## config.mk

```make
export PLATFORM = asap7
export DESIGN_NAME = color_manager_config_arbiter
export DESIGN_NICKNAME = d
export VERILOG_FILES = /design/src/rtl/color_manager_config_arbiter_pkg.sv /design/src/rtl/color_manager_rr_picker.sv /design/src/rtl/color_manager_config_arbiter.sv
export SDC_FILE = /design/constraint.sdc
export NUM_CORES = 1
export LEC_CHECK = 0
export ABC_AREA = 0
export BUFFER_PORTS_ARGS = -buffer_cell BUFx2_ASAP7_75t_R
export CAP_MARGIN = 20
export CORE_ASPECT_RATIO = 0.5
export CORE_MARGIN = 1
export CORE_UTILIZATION = 24
export CORNER = WC
export CTS_BUF_LIST = BUFx16f_ASAP7_75t_R
export CTS_CLUSTER_DIAMETER = 15
export DETAILED_ROUTE_END_ITERATION = 6
export PLACE_DENSITY_LB_ADDON = 0.05
export SETUP_SLACK_MARGIN = 2.0
export SYNTH_ARGS = -nofsm -noshare
export SYNTH_HDL_FRONTEND = slang
export SYNTH_HIERARCHICAL = 1
export SYNTH_MINIMUM_KEEP_SIZE = 0
export SYNTH_SLANG_ARGS = --single-unit
```

## constraint.sdc

```tcl
# times in ps, capacitances in fF
create_clock -name Clk -period 495 [get_ports Clk]
set_clock_uncertainty 15 [all_clocks]
set_input_delay 0 -clock Clk [delete_from_list [all_inputs] [get_ports Clk]]
set_output_delay 0 -clock Clk [all_outputs]
set_load 5 [all_outputs]
```

## src/rtl/color_manager_config_arbiter_pkg.sv

```systemverilog
// Shared state encodings and defaults for the Color Manager configuration arbiter.
package color_manager_config_arbiter_pkg;

   localparam int ARB_STATE_WIDTH        = 2;
   localparam int DEFAULT_TIMEOUT_CYCLES = 255;

   typedef enum logic [ARB_STATE_WIDTH-1:0] {
      IDLE  = 2'd0,
      ISSUE = 2'd1,
      DONE  = 2'd2
   } arb_state_t;

   // Width of a requester index; never narrower than one bit.
   function automatic int idx_width(input int n);
      return (n > 1) ? $clog2(n) : 1;
   endfunction

endpackage

```

## src/rtl/color_manager_rr_picker.sv

```systemverilog
// Combinational round-robin picker: first active request searching upward from Last+1.
module color_manager_rr_picker
   import color_manager_config_arbiter_pkg::*;
#(
   parameter int NUM_REQ = 4,
   parameter int IDX_W   = idx_width(NUM_REQ)
) (
   input  logic [NUM_REQ-1:0] Req_Valid,
   input  logic [IDX_W-1:0]   Last,
   output logic [NUM_REQ-1:0] Winner,
   output logic [IDX_W-1:0]   Winner_Idx,
   output logic               Found
);

   logic [IDX_W-1:0] cand;

   // NOTE: every output gets a default first, so no path through this block infers a latch.
   always_comb begin
      Winner     = '0;
      Winner_Idx = '0;
      Found      = 1'b0;
      cand       = '0;
      for (int k = 1; k <= NUM_REQ; k++) begin
         cand = IDX_W'((int'(Last) + k) % NUM_REQ);
         if (!Found && Req_Valid[cand]) begin
            Found        = 1'b1;
            Winner[cand] = 1'b1;
            Winner_Idx   = cand;
         end
      end
   end

endmodule

```

## src/rtl/color_manager_config_arbiter.sv

```systemverilog
// Round-robin arbiter for the Color Manager config bus; one transfer at a time.
// Optional ISSUE timeout is built only when CM_ARB_TIMEOUT_EN is defined.
module color_manager_config_arbiter
   import color_manager_config_arbiter_pkg::*;
#(
   parameter int NUM_REQ        = 4,
   parameter int C_ADDR_WIDTH   = 4,
   parameter int C_DATA_WIDTH   = 14,
   parameter int TIMEOUT_CYCLES = DEFAULT_TIMEOUT_CYCLES
) (
   input  logic                             Clk,
   input  logic                             rst_n,
   input  logic [NUM_REQ-1:0]               Req_Valid,
   input  logic [NUM_REQ*C_ADDR_WIDTH-1:0]  Req_Addr,
   input  logic [NUM_REQ*C_DATA_WIDTH-1:0]  Req_Data,
   output logic [NUM_REQ-1:0]               Req_Rdy,
   output logic [C_ADDR_WIDTH-1:0]          C_Addr,
   output logic [C_DATA_WIDTH-1:0]          C_Data,
   output logic                             C_Valid,
   input  logic                             C_Rdy,
   output logic [NUM_REQ-1:0]               Grant,
   output logic                             Busy,
   output logic                             Timeout_Err
);

   localparam int IDX_W = idx_width(NUM_REQ);

   arb_state_t              state, state_n;
   logic [IDX_W-1:0]        last, last_n, owner, owner_n;
   logic [C_ADDR_WIDTH-1:0] c_addr_n;
   logic [C_DATA_WIDTH-1:0] c_data_n;
   logic                    c_valid_n, busy_n, complete;
   logic [NUM_REQ-1:0]      req_rdy_n, grant_n, pick;
   logic [IDX_W-1:0]        pick_idx;
   logic                    pick_found;

   logic [C_ADDR_WIDTH-1:0] req_addr_arr [NUM_REQ];
   logic [C_DATA_WIDTH-1:0] req_data_arr [NUM_REQ];

   for (genvar i = 0; i < NUM_REQ; i++) begin : g_unpack
      assign req_addr_arr[i] = Req_Addr[i*C_ADDR_WIDTH +: C_ADDR_WIDTH];
      assign req_data_arr[i] = Req_Data[i*C_DATA_WIDTH +: C_DATA_WIDTH];
   end

   color_manager_rr_picker #(
      .NUM_REQ (NUM_REQ),
      .IDX_W   (IDX_W)
   ) u_picker (
      .Req_Valid  (Req_Valid),
      .Last       (last),
      .Winner     (pick),
      .Winner_Idx (pick_idx),
      .Found      (pick_found)
   );

`ifdef CM_ARB_TIMEOUT_EN
   localparam int CNT_W = ($clog2(TIMEOUT_CYCLES + 1) > 8) ? $clog2(TIMEOUT_CYCLES + 1) : 8;
   logic [CNT_W-1:0] wait_cnt, wait_cnt_n;
   logic             timeout_err_n, expired;

   // This cycle's increment would make the count reach TIMEOUT_CYCLES.
   assign expired = (wait_cnt == CNT_W'(TIMEOUT_CYCLES - 1));
`else
   assign Timeout_Err = 1'b0;
`endif

   always_comb begin
      state_n   = state;
      last_n    = last;
      owner_n   = owner;
      c_addr_n  = C_Addr;
      c_data_n  = C_Data;
      c_valid_n = C_Valid;
      grant_n   = Grant;
      busy_n    = Busy;
      req_rdy_n = '0;
      complete  = 1'b0;
`ifdef CM_ARB_TIMEOUT_EN
      wait_cnt_n    = wait_cnt;
      timeout_err_n = 1'b0;
`endif
      unique case (state)
         IDLE: begin
            if (pick_found) begin
               owner_n   = pick_idx;
               c_addr_n  = req_addr_arr[pick_idx];
               c_data_n  = req_data_arr[pick_idx];
               grant_n   = pick;
               c_valid_n = 1'b1;
               busy_n    = 1'b1;
               state_n   = ISSUE;
`ifdef CM_ARB_TIMEOUT_EN
               wait_cnt_n = '0;
`endif
            end
         end
         ISSUE: begin
            complete = C_Rdy;
`ifdef CM_ARB_TIMEOUT_EN
            // A ready in the expiry cycle wins: that is a normal completion.
            if (!C_Rdy) begin
               wait_cnt_n = wait_cnt + 1'b1;
               if (expired) begin
                  complete      = 1'b1;
                  timeout_err_n = 1'b1;
               end
            end
`endif
            if (complete) begin
               c_valid_n = 1'b0;
               req_rdy_n = Grant;
               last_n    = owner;
               state_n   = DONE;
            end
         end
         DONE: begin
            grant_n = '0;
            busy_n  = 1'b0;
            state_n = IDLE;
         end
         default: state_n = IDLE;
      endcase
   end

   // NOTE: registers use <= so every flop samples the pre-edge values of the others.
   always_ff @(posedge Clk) begin
      if (!rst_n) begin
         state   <= IDLE;
         last    <= IDX_W'(NUM_REQ - 1);
         owner   <= '0;
         C_Addr  <= '0;
         C_Data  <= '0;
         C_Valid <= 1'b0;
         Req_Rdy <= '0;
         Grant   <= '0;
         Busy    <= 1'b0;
`ifdef CM_ARB_TIMEOUT_EN
         wait_cnt    <= '0;
         Timeout_Err <= 1'b0;
`endif
      end else begin
         state   <= state_n;
         last    <= last_n;
         owner   <= owner_n;
         C_Addr  <= c_addr_n;
         C_Data  <= c_data_n;
         C_Valid <= c_valid_n;
         Req_Rdy <= req_rdy_n;
         Grant   <= grant_n;
         Busy    <= busy_n;
`ifdef CM_ARB_TIMEOUT_EN
         wait_cnt    <= wait_cnt_n;
         Timeout_Err <= timeout_err_n;
`endif
      end
   end

endmodule

```

# [Word-level counts from Yosys, hierarchy flattened]
# Cells that the tools add are included.
[op_classes] reduce_logical=19 n_mux=43 bitwise=4 magnitude_cmp=9 addsub=4 n_eq_ne=4
[op_table] operator="binary-select mux 14 bit (select 2 bit)" n=1
[op_table] operator="two-way mux 14 bit" n=2
[op_table] operator="two-way mux 4 bit" n=7
[op_table] operator="two-way mux 1 bit" n=14
[op_table] operator="less-than comparator 2 x 3 -> 1 bit, second input constant" n=4
[op_table] operator="two-way mux 2 bit" n=6
[op_table] operator="OR 4 bit" n=3
[op_table] operator="binary-select mux 1 bit (select 2 bit)" n=4
[op_table] operator="binary-select mux 4 bit (select 2 bit)" n=1
[op_table] operator="demux 1 bit (select 2 bit)" n=4
[op_table] operator=">= comparator 2 x 1 -> 1 bit, second input constant" n=4
[op_table] operator="case mux 4 bit (2 select lines)" n=1
[op_table] operator="AND reduction 2 bit" n=4
[op_table] operator="logical AND 1 bit" n=7
[op_table] operator="AND reduction 3 bit" n=2
[op_table] operator="adder 2 x 1 -> 2 bit, second input constant" n=2
[op_table] operator="adder 2 bit, second input constant" n=2
[op_table] operator="inequality test 2 bit, second input constant" n=2
[op_table] operator="case mux 1 bit (2 select lines)" n=2
[op_table] operator="case mux 2 bit (2 select lines)" n=1
[op_table] operator="nonzero test 2 bit" n=2
[op_table] operator=">= comparator 3 bit, second input constant" n=1
[op_table] operator="zero test 1 bit" n=3
[op_table] operator="inverter 2 -> 3 bit" n=1
[op_table] operator="3 further kinds" n=3
[word_totals] output_inout_bits=29 reg_bits=34 wordCells=92

# [Logic depth before layout (Yosys ltp)]
# Gate-level depths: netlist of the first run.
[depth] ltp_word=17 ltp_mapped=12 ltp_nobuf=9

# [Hierarchy]
# Netlist of the first run, hierarchy kept.
[by_module_without_submodules] mod="color_manager_config_arbiter" seq_area_each_um2=9.914 n_inst=1 cells_per_inst=293 area_each_um2=31.930
[by_module_without_submodules] mod="color_manager_rr_picker" seq_area_each_um2=0.000 n_inst=1 cells_per_inst=34 area_each_um2=3.543

# [Worst setup path after synthesis of the first run]
# Ideal clock, no wire load.
[synth_timing] path_type="register -> register" from="register last[1]" to="register C_Data[10]" setup_slack_ps=20.6 arrival_time_ps=431.3 period_less_slack_ps=474.4 path_stages_with_launch=12 n_path_buf=3 cell_sequence="DFFHQNx1 -> INVx1 -> BUFx12f -> INVx5 -> OA21x2 -> AO21x1 -> AO21x1 -> BUFx12f -> BUFx2 -> OA211x2 -> NOR2x1 -> AO21x2"
[synth_via] elab_chain_cells=17
[synth_rtl] element="start, declared" line="color_manager_config_arbiter.sv:29" rtl="logic [IDX_W-1:0] last, last_n, owner, owner_n;"
[synth_rtl] element="start signal, assigned" line="color_manager_config_arbiter.sv:129" rtl="last <= IDX_W'(NUM_REQ - 1);"
[synth_rtl] element="start signal, assigned" line="color_manager_config_arbiter.sv:143" rtl="last <= last_n;"
[synth_rtl] element="adder 2 x 1 -> 2 bit" line="color_manager_rr_picker.sv:24" rtl="cand = IDX_W'((int'(Last) + k) % NUM_REQ);"
[synth_rtl] element="binary-select mux 1 bit (select 2 bit)" line="color_manager_rr_picker.sv:25" rtl="if (!Found && Req_Valid[cand]) begin"
[synth_rtl] element="two-way mux 1 bit (implied by the code)" line="color_manager_rr_picker.sv:25"
[synth_rtl] element="two-way mux 1 bit" line="color_manager_rr_picker.sv:25"
[synth_rtl] element="zero test 1 bit" line="color_manager_rr_picker.sv:25"
[synth_rtl] element="logical AND 1 bit" line="color_manager_rr_picker.sv:25"
[synth_rtl] element="two-way mux 1 bit" line="color_manager_rr_picker.sv:25"
[synth_rtl] element="zero test 1 bit" line="color_manager_rr_picker.sv:25"
[synth_rtl] element="logical AND 1 bit" line="color_manager_rr_picker.sv:25"
[synth_rtl] element="two-way mux 1 bit" line="color_manager_rr_picker.sv:25"
[synth_rtl] element="zero test 1 bit" line="color_manager_rr_picker.sv:25"
[synth_rtl] element="logical AND 1 bit" line="color_manager_rr_picker.sv:25"
[synth_rtl] element="two-way mux 2 bit *" line="color_manager_rr_picker.sv:25"
[synth_rtl] element="named net pick_idx[0]" line="color_manager_config_arbiter.sv:34" rtl="logic [IDX_W-1:0] pick_idx;"
[synth_rtl] element="inverter 2 -> 3 bit (implied by the code) *" line="color_manager_config_arbiter.sv:87" rtl="c_data_n = req_data_arr[pick_idx];"
[synth_rtl] element="binary-select mux 14 bit (select 2 bit) *" line="color_manager_config_arbiter.sv:87"
[synth_rtl] element="two-way mux 14 bit (implied by the code) * (2 in a row)" line="color_manager_config_arbiter.sv:87"
[synth_rtl] element="end signal, assigned" line="color_manager_config_arbiter.sv:146" rtl="C_Data <= c_data_n;"
[synth_rtl] element="end, declared" line="color_manager_config_arbiter.sv:18" rtl="output logic [C_DATA_WIDTH-1:0] C_Data,"
# Mark *: on every way through the listed nets, which the timed path passes. The rest lies on a longest branch. The select of a mux whose other input is x is not followed.
# A chain may end at the register's enable or synchronous reset.

# [Worst setup path in the final report of the first run]
[layout_timing] from="register last[1]" to="register C_Data[11]"
# Same word-level chain as after synthesis.

==> results of run 1 <==
## where the power goes
group          switching [uW]  internal [uW]
Clock                    29.0           65.9
Combinational            46.3           41.8
Sequential               2.73           75.6
Total                    78.0            183
## repair_timing
action | CTS | global route
endpoints found under the hold margin | 1 | 0
setup endpoints to repair | 1 | 10
hold buffers | 1 | 0
resized for setup | 1 | 1
## critical path, delay by kind of cell (launching register included)
family	cells	cell delay [ps]
simple gates	3	73
buf+inv	2	90
flops	1	77
compound gates	5	199
## cell usage in the layout, fill, tap and decap left out
cell	n
BUFx2	112
INVx1	73
OA211x2	40
NAND2x1	40
DFFHQNx1	34
NOR2x1	28
AND3x1	23
AO21x2	19
OA21x2	10
AND2x2	8
BUFx16f	6
AO21x1	5
INVx2	4
OAI21x1	3
BUFx6f	3
AND2x4	2
NAND2x2	2
BUFx3	2
AO32x1	2
AO22x1	2
AND3x4	1
TIELOx1	1
INVx5	1
OR2x2	1
AOI221x1	1
OR3x1	1
AOI21x1	1
OAI22x1	1
## worst max path at each step
| stage | start | end | slack (ps) | cells after the start |
|---|---|---|---|---|
| 3_3_place_gp | last[1]$_SDFFE_PN1P_ | C_Data[13]$_SDFFE_PN0P_ | 1 | 8 |
| 5_1_grt | last[1]$_SDFFE_PN1P_ | C_Data[11]$_SDFFE_PN0P_ | 15 | 10 |
| 3_5_place_dp | last[1]$_SDFFE_PN1P_ | C_Data[13]$_SDFFE_PN0P_ | -6 | 8 |
| 2_1_floorplan | last[1]$_SDFFE_PN1P_ | C_Data[10]$_SDFFE_PN0P_ | 21 | 11 |
| 6_report | last[1]$_SDFFE_PN1P_ | C_Data[11]$_SDFFE_PN0P_ | 31 | 10 |
| 4_1_cts | last[1]$_SDFFE_PN1P_ | C_Data[11]$_SDFFE_PN0P_ | 5 | 10 |
## synthesized netlist by cell type (all sizes together)
| cell | number |
|---|---|
| TIELO | 1 |
| BUF | 26 |
| OAI21 | 3 |
| AO22 | 2 |
| AOI21 | 1 |
| INV | 76 |
| AND2 | 10 |
| NOR2 | 28 |
| AOI221 | 1 |
| OR2 | 1 |
| DFFHQN | 34 |
| OA211 | 40 |
| AO21 | 24 |
| OA21 | 10 |
| AO32 | 2 |
| NAND2 | 42 |
| OR3 | 1 |
| AND3 | 24 |
| OAI22 | 1 |
## registers in the layout, indices dropped and copies added (netlist names)
| register | count |
|---|---|
| Req_Rdy | 4 |
| state | 2 |
| Busy | 1 |
| C_Addr | 4 |
| C_Valid | 1 |
| owner | 2 |
| C_Data | 14 |
| last | 2 |
| Grant | 4 |
## cell families after synthesis
logic type | synth area share
other | 0.001233
buffers and inverters | 0.1841
flip-flops | 0.2795
AND/OR/NAND/NOR | 0.2713
AO/OA/AOI/OAI | 0.2639
## per-layer routing
layer | up-vias | global-route usage | part of all wire
M6 | 0 | 0 | 0
M7 | - | 0 | 0
M4 | 56 | 0.03050 | 0.10
M3 | 173 | 0.08677 | 0.38
M5 | 0 | 0.02096 | 0.054
M2 | 1463 | 0.1296 | 0.46
M1 | 1230 | - | -
## stage by stage
step	setup TNS [ps]	util	setup slack (ps)
global placement	0	0.2991	0.9920
finish	0	0.3140	31.02
detailed placement	-7.161	0.2991	-5.512
CTS	0	0.3139	4.892
global route	0	0.3140	15.00
floorplan	0	-	20.58
## cell type report
| class | count | share of cell area |
|---|---|---|
| multi-input combinational | 190 | 0.4222 |
| sequential | 34 | 0.2203 |
| timing repair buffer | 117 | 0.1951 |
| inverter | 76 | 0.07583 |
| clock buffer | 6 | 0.04277 |
| tap | 62 | 0.04018 |
| clock inverter | 2 | 0.002592 |
| tie | 1 | 0.0009721 |
==> reports/results.txt, run 1 <==
CP Class -> flop to flop
Multi-input combinational cell area -> 19.00 sq um
TritonCTS clock tree -> done
Net Count, Synth -> 406
Worst Path Arrival -> 497 ps
Period minus WS final -> 464.0 ps
#FFs+latches synth -> 34
DRT M2 WL -> 416 um
Fraction of layout cells with a size suffix above 1 -> 0.4953
Clock Latency Late Sink -> 55 ps
Diodes inserted -> 0
Crit-path max FO -> 9
Slew Viols, Final -> 0
Worst path max stage delay -> 77 ps
Reg2reg end -> C_Data[11]$_SDFFE_PN0P_
Synthesized area per cell -> 0.1085 sq um
Cell variety after synth -> 28
Die ar. -> 203.4 sq um
WL M3 -> 343 um
DR vias/cell -> 5.988
Yosys warning count -> 33
Synth top area share -> 0.2795
Drt first pass iters -> 5
Tot GR Track Use -> 0.05425
Vias in the first global route -> 2808
Reg2reg start -> last[1]$_SDFFE_PN1P_
RSZ-0062 raised after global routing -> no
WHS -> 15.30 ps
GP Congestion -> 0.5263
Slew margin rel. -> 0.3649
Crit-path cells -> INVx2 -> NAND2x2 -> OAI21x1 -> AO32x1 -> AO21x2 -> BUFx2 -> NAND2x1 -> OA211x2 -> NOR2x1 -> AO21x2
Placed Instance Area -> 42.85 sq um
R2r worst-path depth -> 10
Num rows -> 31
# setup viols final -> 0
Placed insts -> 479
Largest net degree at the start of global routing -> 36
HPWL after detailed placement -> 726.3 um
Pwr per Cell Area -> 5818 nW/um^2
Num CTS Buffers -> 5
Register area share after synthesis -> 0.2795
Post-CTS Setup Inserts -> 0
WL final -> 904 um
WL M4 -> 94 um
WL per Instance -> 1.852 um
Dominant cells by area after synthesis -> DFFHQNx1 (28%), OA211x2 (13%), NAND2x1 (9.9%)
DR vias -> 2922
Grt ovf -> 0
Post-Syn Area -> 35.47 sq um
Post-route ant nets -> 0
Crit path capture type -> flop
Die extent in x -> 19.19 um
Longest Clk Path Bufs -> 2
Net count, final -> 504
Synth area leader -> DFFHQNx1
Starting Density -> 0.2476
Final non-filler cell total -> 488
Crit path top cell by count -> AO21x2
Top Ports -> 108
Hold path start -> C_Rdy
Worst EP required -> 528 ps
Status -> completed
FILL cells -> 736
HP Class -> primary input to flop
Sequential cell area -> 9.914 sq um
Post-route clock period utilization -> 0.9373
CTS clk-pin slew, worst paths -> 15 ps
CTS H-tree depth -> 2
CTS sink count -> 34
Core area -> 143.3 sq um
Tot Pwr -> 261.8 uW
Final Hold Vio Count -> 0
Highest clock rate -> 2155 MHz
Hold Path Depth -> 4
Port bufs -> 106
Drt drc -> 0
Slowest cell on crit path -> DFFHQNx1
Design area -> 44.99 sq um
# Max-Cap Violations -> 0
R2R Setup Slk -> 31 ps
Worst Hold End -> state[0]$_SDFFE_PN0P_
Die Ht -> 10.60 um
First-pass GRT wire length -> 1393 um
Root Buffer Master -> BUFx16f
Static leakage -> 0.5470 uW
Worst slew pin tran -> 203.2 ps
Area delta synth->final -> 26.84%
Synth Instances -> 327
Max VDD drop -> 0.002362 V
DRT iter0 DRCs -> 35
Critical path launch point type -> flop
No activity file was read; power rests on OpenSTA's default activity.
==> run 2: changes to the inputs <==
--- a/config.mk
+++ b/config.mk
@@ -16,6 +16,7 @@
 export CTS_CLUSTER_DIAMETER = 15
 export DETAILED_ROUTE_END_ITERATION = 6
 export PLACE_DENSITY_LB_ADDON = 0.05
+export REMOVE_ABC_BUFFERS = 1
 export SETUP_SLACK_MARGIN = 2.0
 export SYNTH_ARGS = -nofsm -noshare
 export SYNTH_HDL_FRONTEND = slang
==> reports/results.txt, run 2 (same netlist as run 1, synthesis figures left out) <==
Fraction of layout cells with a size suffix above 1 -> 0.4917 (-0.003579)
Clock power frac -> 0.365 (+0.002)
RSZ-0062 raised after global routing -> no
DR vias/cell -> 6.008 (+0.34%)
Core area -> 143.3 sq um (unchanged)
Root Buffer Master -> BUFx16f
Seq pwr share -> 0.302 (+0.003)
Slew Viols, Final -> 0 (unchanged)
Status -> completed
Switching pwr -> 77.07 uW (-1.2%)
First-pass GRT wire length -> 1300 um (-6.7%)
HP Class -> primary input to flop
Slew margin rel. -> 0.3213 (-0.04359)
HPWL after detailed placement -> 629.3 um (-13%)
Worst Path Arrival -> 504 ps (+7 ps)
Worst EP required -> 529 ps (about the same)
Switching share of power -> 0.2966 (-0.001473)
Slowest cell on crit path -> DFFHQNx1
Num rows -> 31 (unchanged)
# Max-Cap Violations -> 0 (unchanged)
R2R Setup Slk -> 25 ps (-6 ps)
DR vias -> 2914 (-0.27%)
CTS H-tree depth -> 2 (unchanged)
Period minus WS final -> 470.4 ps (+6.428 ps)
Net count, final -> 501 (-0.60%)
Reg2reg end -> C_Data[1]$_SDFFE_PN0P_
Die ar. -> 203.4 sq um (unchanged)
Top Ports -> 108 (unchanged)
Most common cell after layout, fill and taps aside -> BUFx2
Port bufs -> 106 (unchanged)
Num CTS Buffers -> 5 (unchanged)
Drt first pass iters -> 4 (-1)
FILL cells -> 732 (-0.54%)
Clock Latency Late Sink -> 55 ps (about the same)
Diodes inserted -> 0 (unchanged)
Die extent in x -> 19.19 um (unchanged)
WHS -> 17.86 ps (+2.561 ps)
Highest clock rate -> 2126 MHz (-1.4%)
GP Congestion -> 0.5394 (+2.5%)
Crit-path cells -> INVx2 -> NAND2x2 -> OAI21x1 -> AO32x1 -> AO21x2 -> BUFx6f -> NAND2x1 -> OA211x2 -> NOR2x1 -> AO21x2
Worst slew pin tran -> 217.2 ps (+13.95 ps)
DRT iter0 DRCs -> 56 (+60%)
Worst path max stage delay -> 77 ps (about the same)
Largest Register -> C_Data
Largest register FFs -> 14 (unchanged)
CTS sink count -> 34 (unchanged)
Cell-internal power -> 182.3 uW (-0.52%)
Most frequent cells in the layout -> BUFx2 (111), INVx1 (73), OA211x2 (40), NAND2x1 (40), DFFHQNx1 (34)
Die Ht -> 10.60 um (unchanged)
Post-CTS Setup Inserts -> 0 (unchanged)
Placed Instance Area -> 42.54 sq um (-0.71%)
Largest net degree at the start of global routing -> 36 (unchanged)
Post-route clock period utilization -> 0.9503 (+0.01299)
Crit-path max FO -> 32 (+23)
Longest Clk Path Bufs -> 2 (unchanged)
Drt drc -> 0 (unchanged)
Reg2reg start -> last[1]$_SDFFE_PN1P_
Worst Hold End -> state[0]$_SDFFE_PN0P_
Final Hold Vio Count -> 0 (unchanged)
Vias in the first global route -> 3019 (+7.5%)
WL final -> 823 um (-9.0%)
Tot Pwr -> 259.9 uW (-0.73%)
Comb pwr share -> 0.334 (-0.004)
Max VDD drop -> 0.001468 V (-38%)
Post-route ant nets -> 0 (unchanged)
Hold Path Depth -> 4 (unchanged)
CP Class -> flop to flop
Static leakage -> 0.5414 uW (-1.0%)
Area delta synth->final -> 25.98%
Hold path start -> C_Rdy
# setup viols final -> 0 (unchanged)
CTS clk-pin slew, worst paths -> 15 ps (about the same)
Grt ovf -> 0 (unchanged)
Layout Utilization -> 0.3119 (-0.002137)
Starting Density -> 0.2476 (unchanged)
Design area -> 44.69 sq um (-0.68%)
Tot GR Track Use -> 0.05037 (-0.003872)
Critical path launch point type -> flop
Crit path top cell by count -> AO21x2
Crit path capture type -> flop
Pwr per Cell Area -> 5815 nW/um^2 (about the same)
TritonCTS clock tree -> done
WL per Instance -> 1.697 um (-8.4%)
R2r worst-path depth -> 10 (unchanged)
-- run 2: changes by cell type in the layout (fill, tap and decap cells not counted), sizes merged --
cell / before / now
BUF: 123 / 120
-- run 2: layer usage --
metal	global-route usage	routed length, um
M2	0.1017	333
M3	0.09421	351
M4	0.02490	70
M5	0.02724	67
M6	0	0
M7	0	0
-- run 2: worst max path at each step --
stage	slack, ps	depth (start not counted)	endpoint	from
CTS	3	10	C_Data[1]$_SDFFE_PN0P_	last[1]$_SDFFE_PN1P_
finish	25	10	C_Data[1]$_SDFFE_PN0P_	last[1]$_SDFFE_PN1P_
floorplan	-303	8	C_Addr[0]$_SDFFE_PN0P_	last[1]$_SDFFE_PN1P_
global placement	2	8	C_Addr[2]$_SDFFE_PN0P_	last[1]$_SDFFE_PN1P_
global route	10	10	C_Data[1]$_SDFFE_PN0P_	last[1]$_SDFFE_PN1P_
detailed placement	-6	8	C_Data[11]$_SDFFE_PN0P_	last[1]$_SDFFE_PN1P_
-- run 2: final cells by class --
| type | count | area (sq um) | area share |
|---|---|---|---|
| sequential | 34 | 9.914 | 0.2219 |
| tie | 1 | 0.04374 | 0.0009788 |
| multi-input combinational | 190 | 19.00 | 0.4251 |
| inverter | 76 | 3.412 | 0.07635 |
| clock buffer | 6 | 1.925 | 0.04307 |
| clock inverter | 2 | 0.1166 | 0.002610 |
| tap | 62 | 1.808 | 0.04046 |
| timing repair buffer | 114 | 8.471 | 0.1896 |
-- run 2: timing repair --
action,in CTS,in global routing
hold endpoints to repair,1,0
endpoints found under the setup margin,17,18
gates resized for setup,1,1
hold buffers,1,0
-- run 2: worst max-delay path, delay by kind of cell, from the launching register on --
kind / cells / cell delay (ps)
DFF: 1 / 77
and+or+nand+nor: 3 / 80
buffers and inverters: 2 / 84
AOI/OAI and AO/OA: 5 / 194
-- run 2: stage by stage --
stage	worst slack (ps)	instances	TNS, ps
after detailed placement	-6.194	476	-91.49
final	24.59	485	0
after CTS	2.578	485	0
after global routing	9.780	485	0
after floorplan	-303.3	301	-5704
after global placement	1.701	476	0
-- run 2: power by group through the flow --
stage          Sequential [uW]  Clock (uW)  Combinational [uW]
2_1_floorplan             79.6           0                64.6
3_3_place_gp              79.9           0                87.3
3_5_place_dp              79.8           0                87.6
4_1_cts                   78.4        96.5                87.9
5_1_grt                   78.6        99.1                91.8
6_report                  78.4        94.8                86.7
==> run 3: changes to the inputs <==
--- a/config.mk
+++ b/config.mk
@@ -8,6 +8,8 @@
 export ABC_AREA = 0
 export BUFFER_PORTS_ARGS = -buffer_cell BUFx2_ASAP7_75t_R
 export CAP_MARGIN = 20
+export CELL_PAD_IN_SITES_DETAIL_PLACEMENT = 0
+export CELL_PAD_IN_SITES_GLOBAL_PLACEMENT = 1
 export CORE_ASPECT_RATIO = 0.5
 export CORE_MARGIN = 1
 export CORE_UTILIZATION = 24
==> reports/results.txt, run 3 (same netlist as run 1, synthesis figures left out) <==
Status -> completed
Number of buffers and inverters on the critical path -> 3 (+1)
Cell-internal power -> 173.8 uW (-4.6%)
Num rows -> 31 (unchanged)
Switching share of power -> 0.3063 (+0.009777)
Drt first pass iters -> 4 (unchanged)
Critical path launch point type -> flop
DR vias/cell -> 5.865 (-2.4%)
Most frequent cells in the layout -> BUFx2 (114), INVx1 (74), OA211x2 (40), NAND2x1 (40), DFFHQNx1 (34)
Hold Path Depth -> 4 (unchanged)
Clock Latency Late Sink -> 55 ps (about the same)
Worst Path Arrival -> 508 ps (+4 ps)
Most common cell after layout, fill and taps aside -> BUFx2
DRT iter0 DRCs -> 31 (-45%)
Die ar. -> 203.4 sq um (unchanged)
Final worst slack -> 20.15 ps (-4.448 ps)
Place WS -> 9.826 ps (+16.02 ps)
WL final -> 838 um (+1.8%)
FILL cells -> 735 (+0.41%)
Seq pwr share -> 0.312 (+0.010)
Largest Register -> C_Data
Largest net degree at the start of global routing -> 36 (unchanged)
Grt ovf -> 0 (unchanged)
Period minus WS final -> 474.9 ps (+4.448 ps)
WL per Instance -> 1.714 um (+0.99%)
Final Hold Vio Count -> 0 (unchanged)
Drt drc -> 0 (unchanged)
Reg2reg start -> last[1]$_SDFFE_PN1P_
Root Buffer Master -> BUFx16f
Highest clock rate -> 2106 MHz (-0.94%)
Final non-filler cell total -> 489 (+0.82%)
Top Ports -> 108 (unchanged)
CTS clk-pin slew, worst paths -> 15 ps (about the same)
Worst slew pin tran -> 216.2 ps (-0.9793 ps)
HP Class -> primary input to flop
Longest Clk Path Bufs -> 2 (unchanged)
Crit-path max FO -> 11 (-66%)
Static leakage -> 0.5473 uW (+1.1%)
Slew margin rel. -> 0.3244 (+0.003061)
TritonCTS clock tree -> done
Vias in the first global route -> 2953 (-2.2%)
Fraction of layout cells with a size suffix above 1 -> 0.4941 (+0.002419)
CTS sink count -> 34 (unchanged)
Worst EP required -> 528 ps (about the same)
Post-route clock period utilization -> 0.9593 (+0.008986)
Worst Hold End -> state[0]$_SDFFE_PN0P_
Slew Viols, Final -> 0 (unchanged)
Core area -> 143.3 sq um (unchanged)
Diodes inserted -> 0 (unchanged)
Clock power frac -> 0.334 (-0.031)
Pwr per Cell Area -> 5584 nW/um^2 (-4.0%)
CP Class -> flop to flop
Worst path max stage delay -> 71 ps (-6 ps)
Tot GR Track Use -> 0.05085 (+0.0004751)
Num CTS Buffers -> 5 (unchanged)
Net count, final -> 505 (+0.80%)
Largest register FFs -> 14 (unchanged)
Die Ht -> 10.60 um (unchanged)
Port bufs -> 106 (unchanged)
Comb pwr share -> 0.354 (+0.020)
Critical Path Source -> last[1]$_SDFFE_PN1P_
Die extent in x -> 19.19 um (unchanged)
RSZ-0062 raised after global routing -> yes
Max VDD drop -> 0.002139 V (+46%)
R2R Setup Slk -> 20 ps (-4 ps)
# Max-Cap Violations -> 0 (unchanged)
R2r worst-path depth -> 11 (+1)
First-pass GRT wire length -> 1299 um (about the same)
Crit-path cells -> INVx1 -> BUFx6f -> NAND2x2 -> OAI21x1 -> AO32x1 -> AO21x2 -> BUFx3 -> NAND2x1 -> OA211x2 -> NOR2x1 -> AO21x2
HPWL after detailed placement -> 629.8 um (about the same)
Area delta synth->final -> 26.88%
Reg2reg end -> C_Data[12]$_SDFFE_PN0P_
Crit path top cell by count -> AO21x2
Layout Utilization -> 0.3141 (+0.002239)
Slowest cell on crit path -> DFFHQNx1
Switching pwr -> 77.00 uW (about the same)
# setup viols final -> 0 (unchanged)
Top delay family on crit path -> compound AO/OA/AOI/OAI gates
Hold path start -> C_Rdy
Placed insts -> 479 (+0.63%)
CTS H-tree depth -> 2 (unchanged)
Post-route ant nets -> 0 (unchanged)
Crit path capture type -> flop
GP Congestion -> 0.5307 (-1.6%)
Starting Density -> 0.2476 (unchanged)
DR vias -> 2868 (-1.6%)
## run 3: changes by cell type in the layout (fill, tap and decap cells not counted), sizes merged
| cell | delta |
|---|---|
| INV | +1 |
| BUF | +3 |
## run 3: worst reg2reg max path: stages, from the launching register on
cell	delay (ps)
DFFHQNx1	71
INVx1	18
BUFx6f	37
NAND2x2	24
OAI21x1	17
AO32x1	45
AO21x2	62
BUFx3	58
NAND2x1	26
OA211x2	42
NOR2x1	17
AO21x2	35
## run 3: worst max path at each step
stage	endpoint	slack [ps]	cells after the start
floorplan	C_Addr[0]$_SDFFE_PN0P_	-303	8
global placement	C_Data[3]$_SDFFE_PN0P_	11	9
detailed placement	C_Data[3]$_SDFFE_PN0P_	10	9
CTS	C_Data[3]$_SDFFE_PN0P_	14	9
global route	C_Data[12]$_SDFFE_PN0P_	0.2	11
finish	C_Data[12]$_SDFFE_PN0P_	20	11
## run 3: final cells by class
cell class | count | area [sq um] | area share
well taps | 62 | 1.808 | 0.04017
flip-flops and latches | 34 | 9.914 | 0.2203
repair buffers | 118 | 9.069 | 0.2015
tie cells | 1 | 0.04374 | 0.0009718
multi-input cells | 190 | 19.00 | 0.4221
inverters | 76 | 3.397 | 0.07548
clock inverters | 3 | 0.1750 | 0.003887
clock buffers | 5 | 1.604 | 0.03563
## run 3: metal layers
metal | wire length, um | GRT usage | vias up
M1 | - | - | 1232
M2 | 328 | 0.1011 | 1424
M3 | 378 | 0.09792 | 145
M4 | 73 | 0.02683 | 67
M5 | 58 | 0.02368 | 0
M6 | 0 | 0 | 0
M7 | 0 | 0 | -
## run 3: power by group through the flow
stage          combinational (uW)  sequential [uW]  clock, uW
2_1_floorplan                64.6             79.6          0
3_3_place_gp                 88.4             79.9          0
3_5_place_dp                 88.6             79.8          0
4_1_cts                      89.0             78.4       85.7
5_1_grt                      94.3             78.6       87.5
6_report                     89.1             78.3       83.9
## run 3: per-stage QoR
step                TNS (ps)  total power (uW)  cell area, sq um  hold WS (ps)
floorplan              -5704             144.2             32.32        -24.08
finish                     0             251.3             45.01         17.15
CTS                        0             253.1             44.69         16.10
global route               0             260.4             45.01         21.46
detailed placement         0             168.5             42.84         52.42
global placement           0             168.2             42.84         53.28
## run 3: what timing repair did
action	4_1_cts	5_1_grt
hold endpoints to repair	1	0
setup buffers	0	1
hold buffers	1	0
setup endpoints to repair	0	18
gates resized for setup	0	5
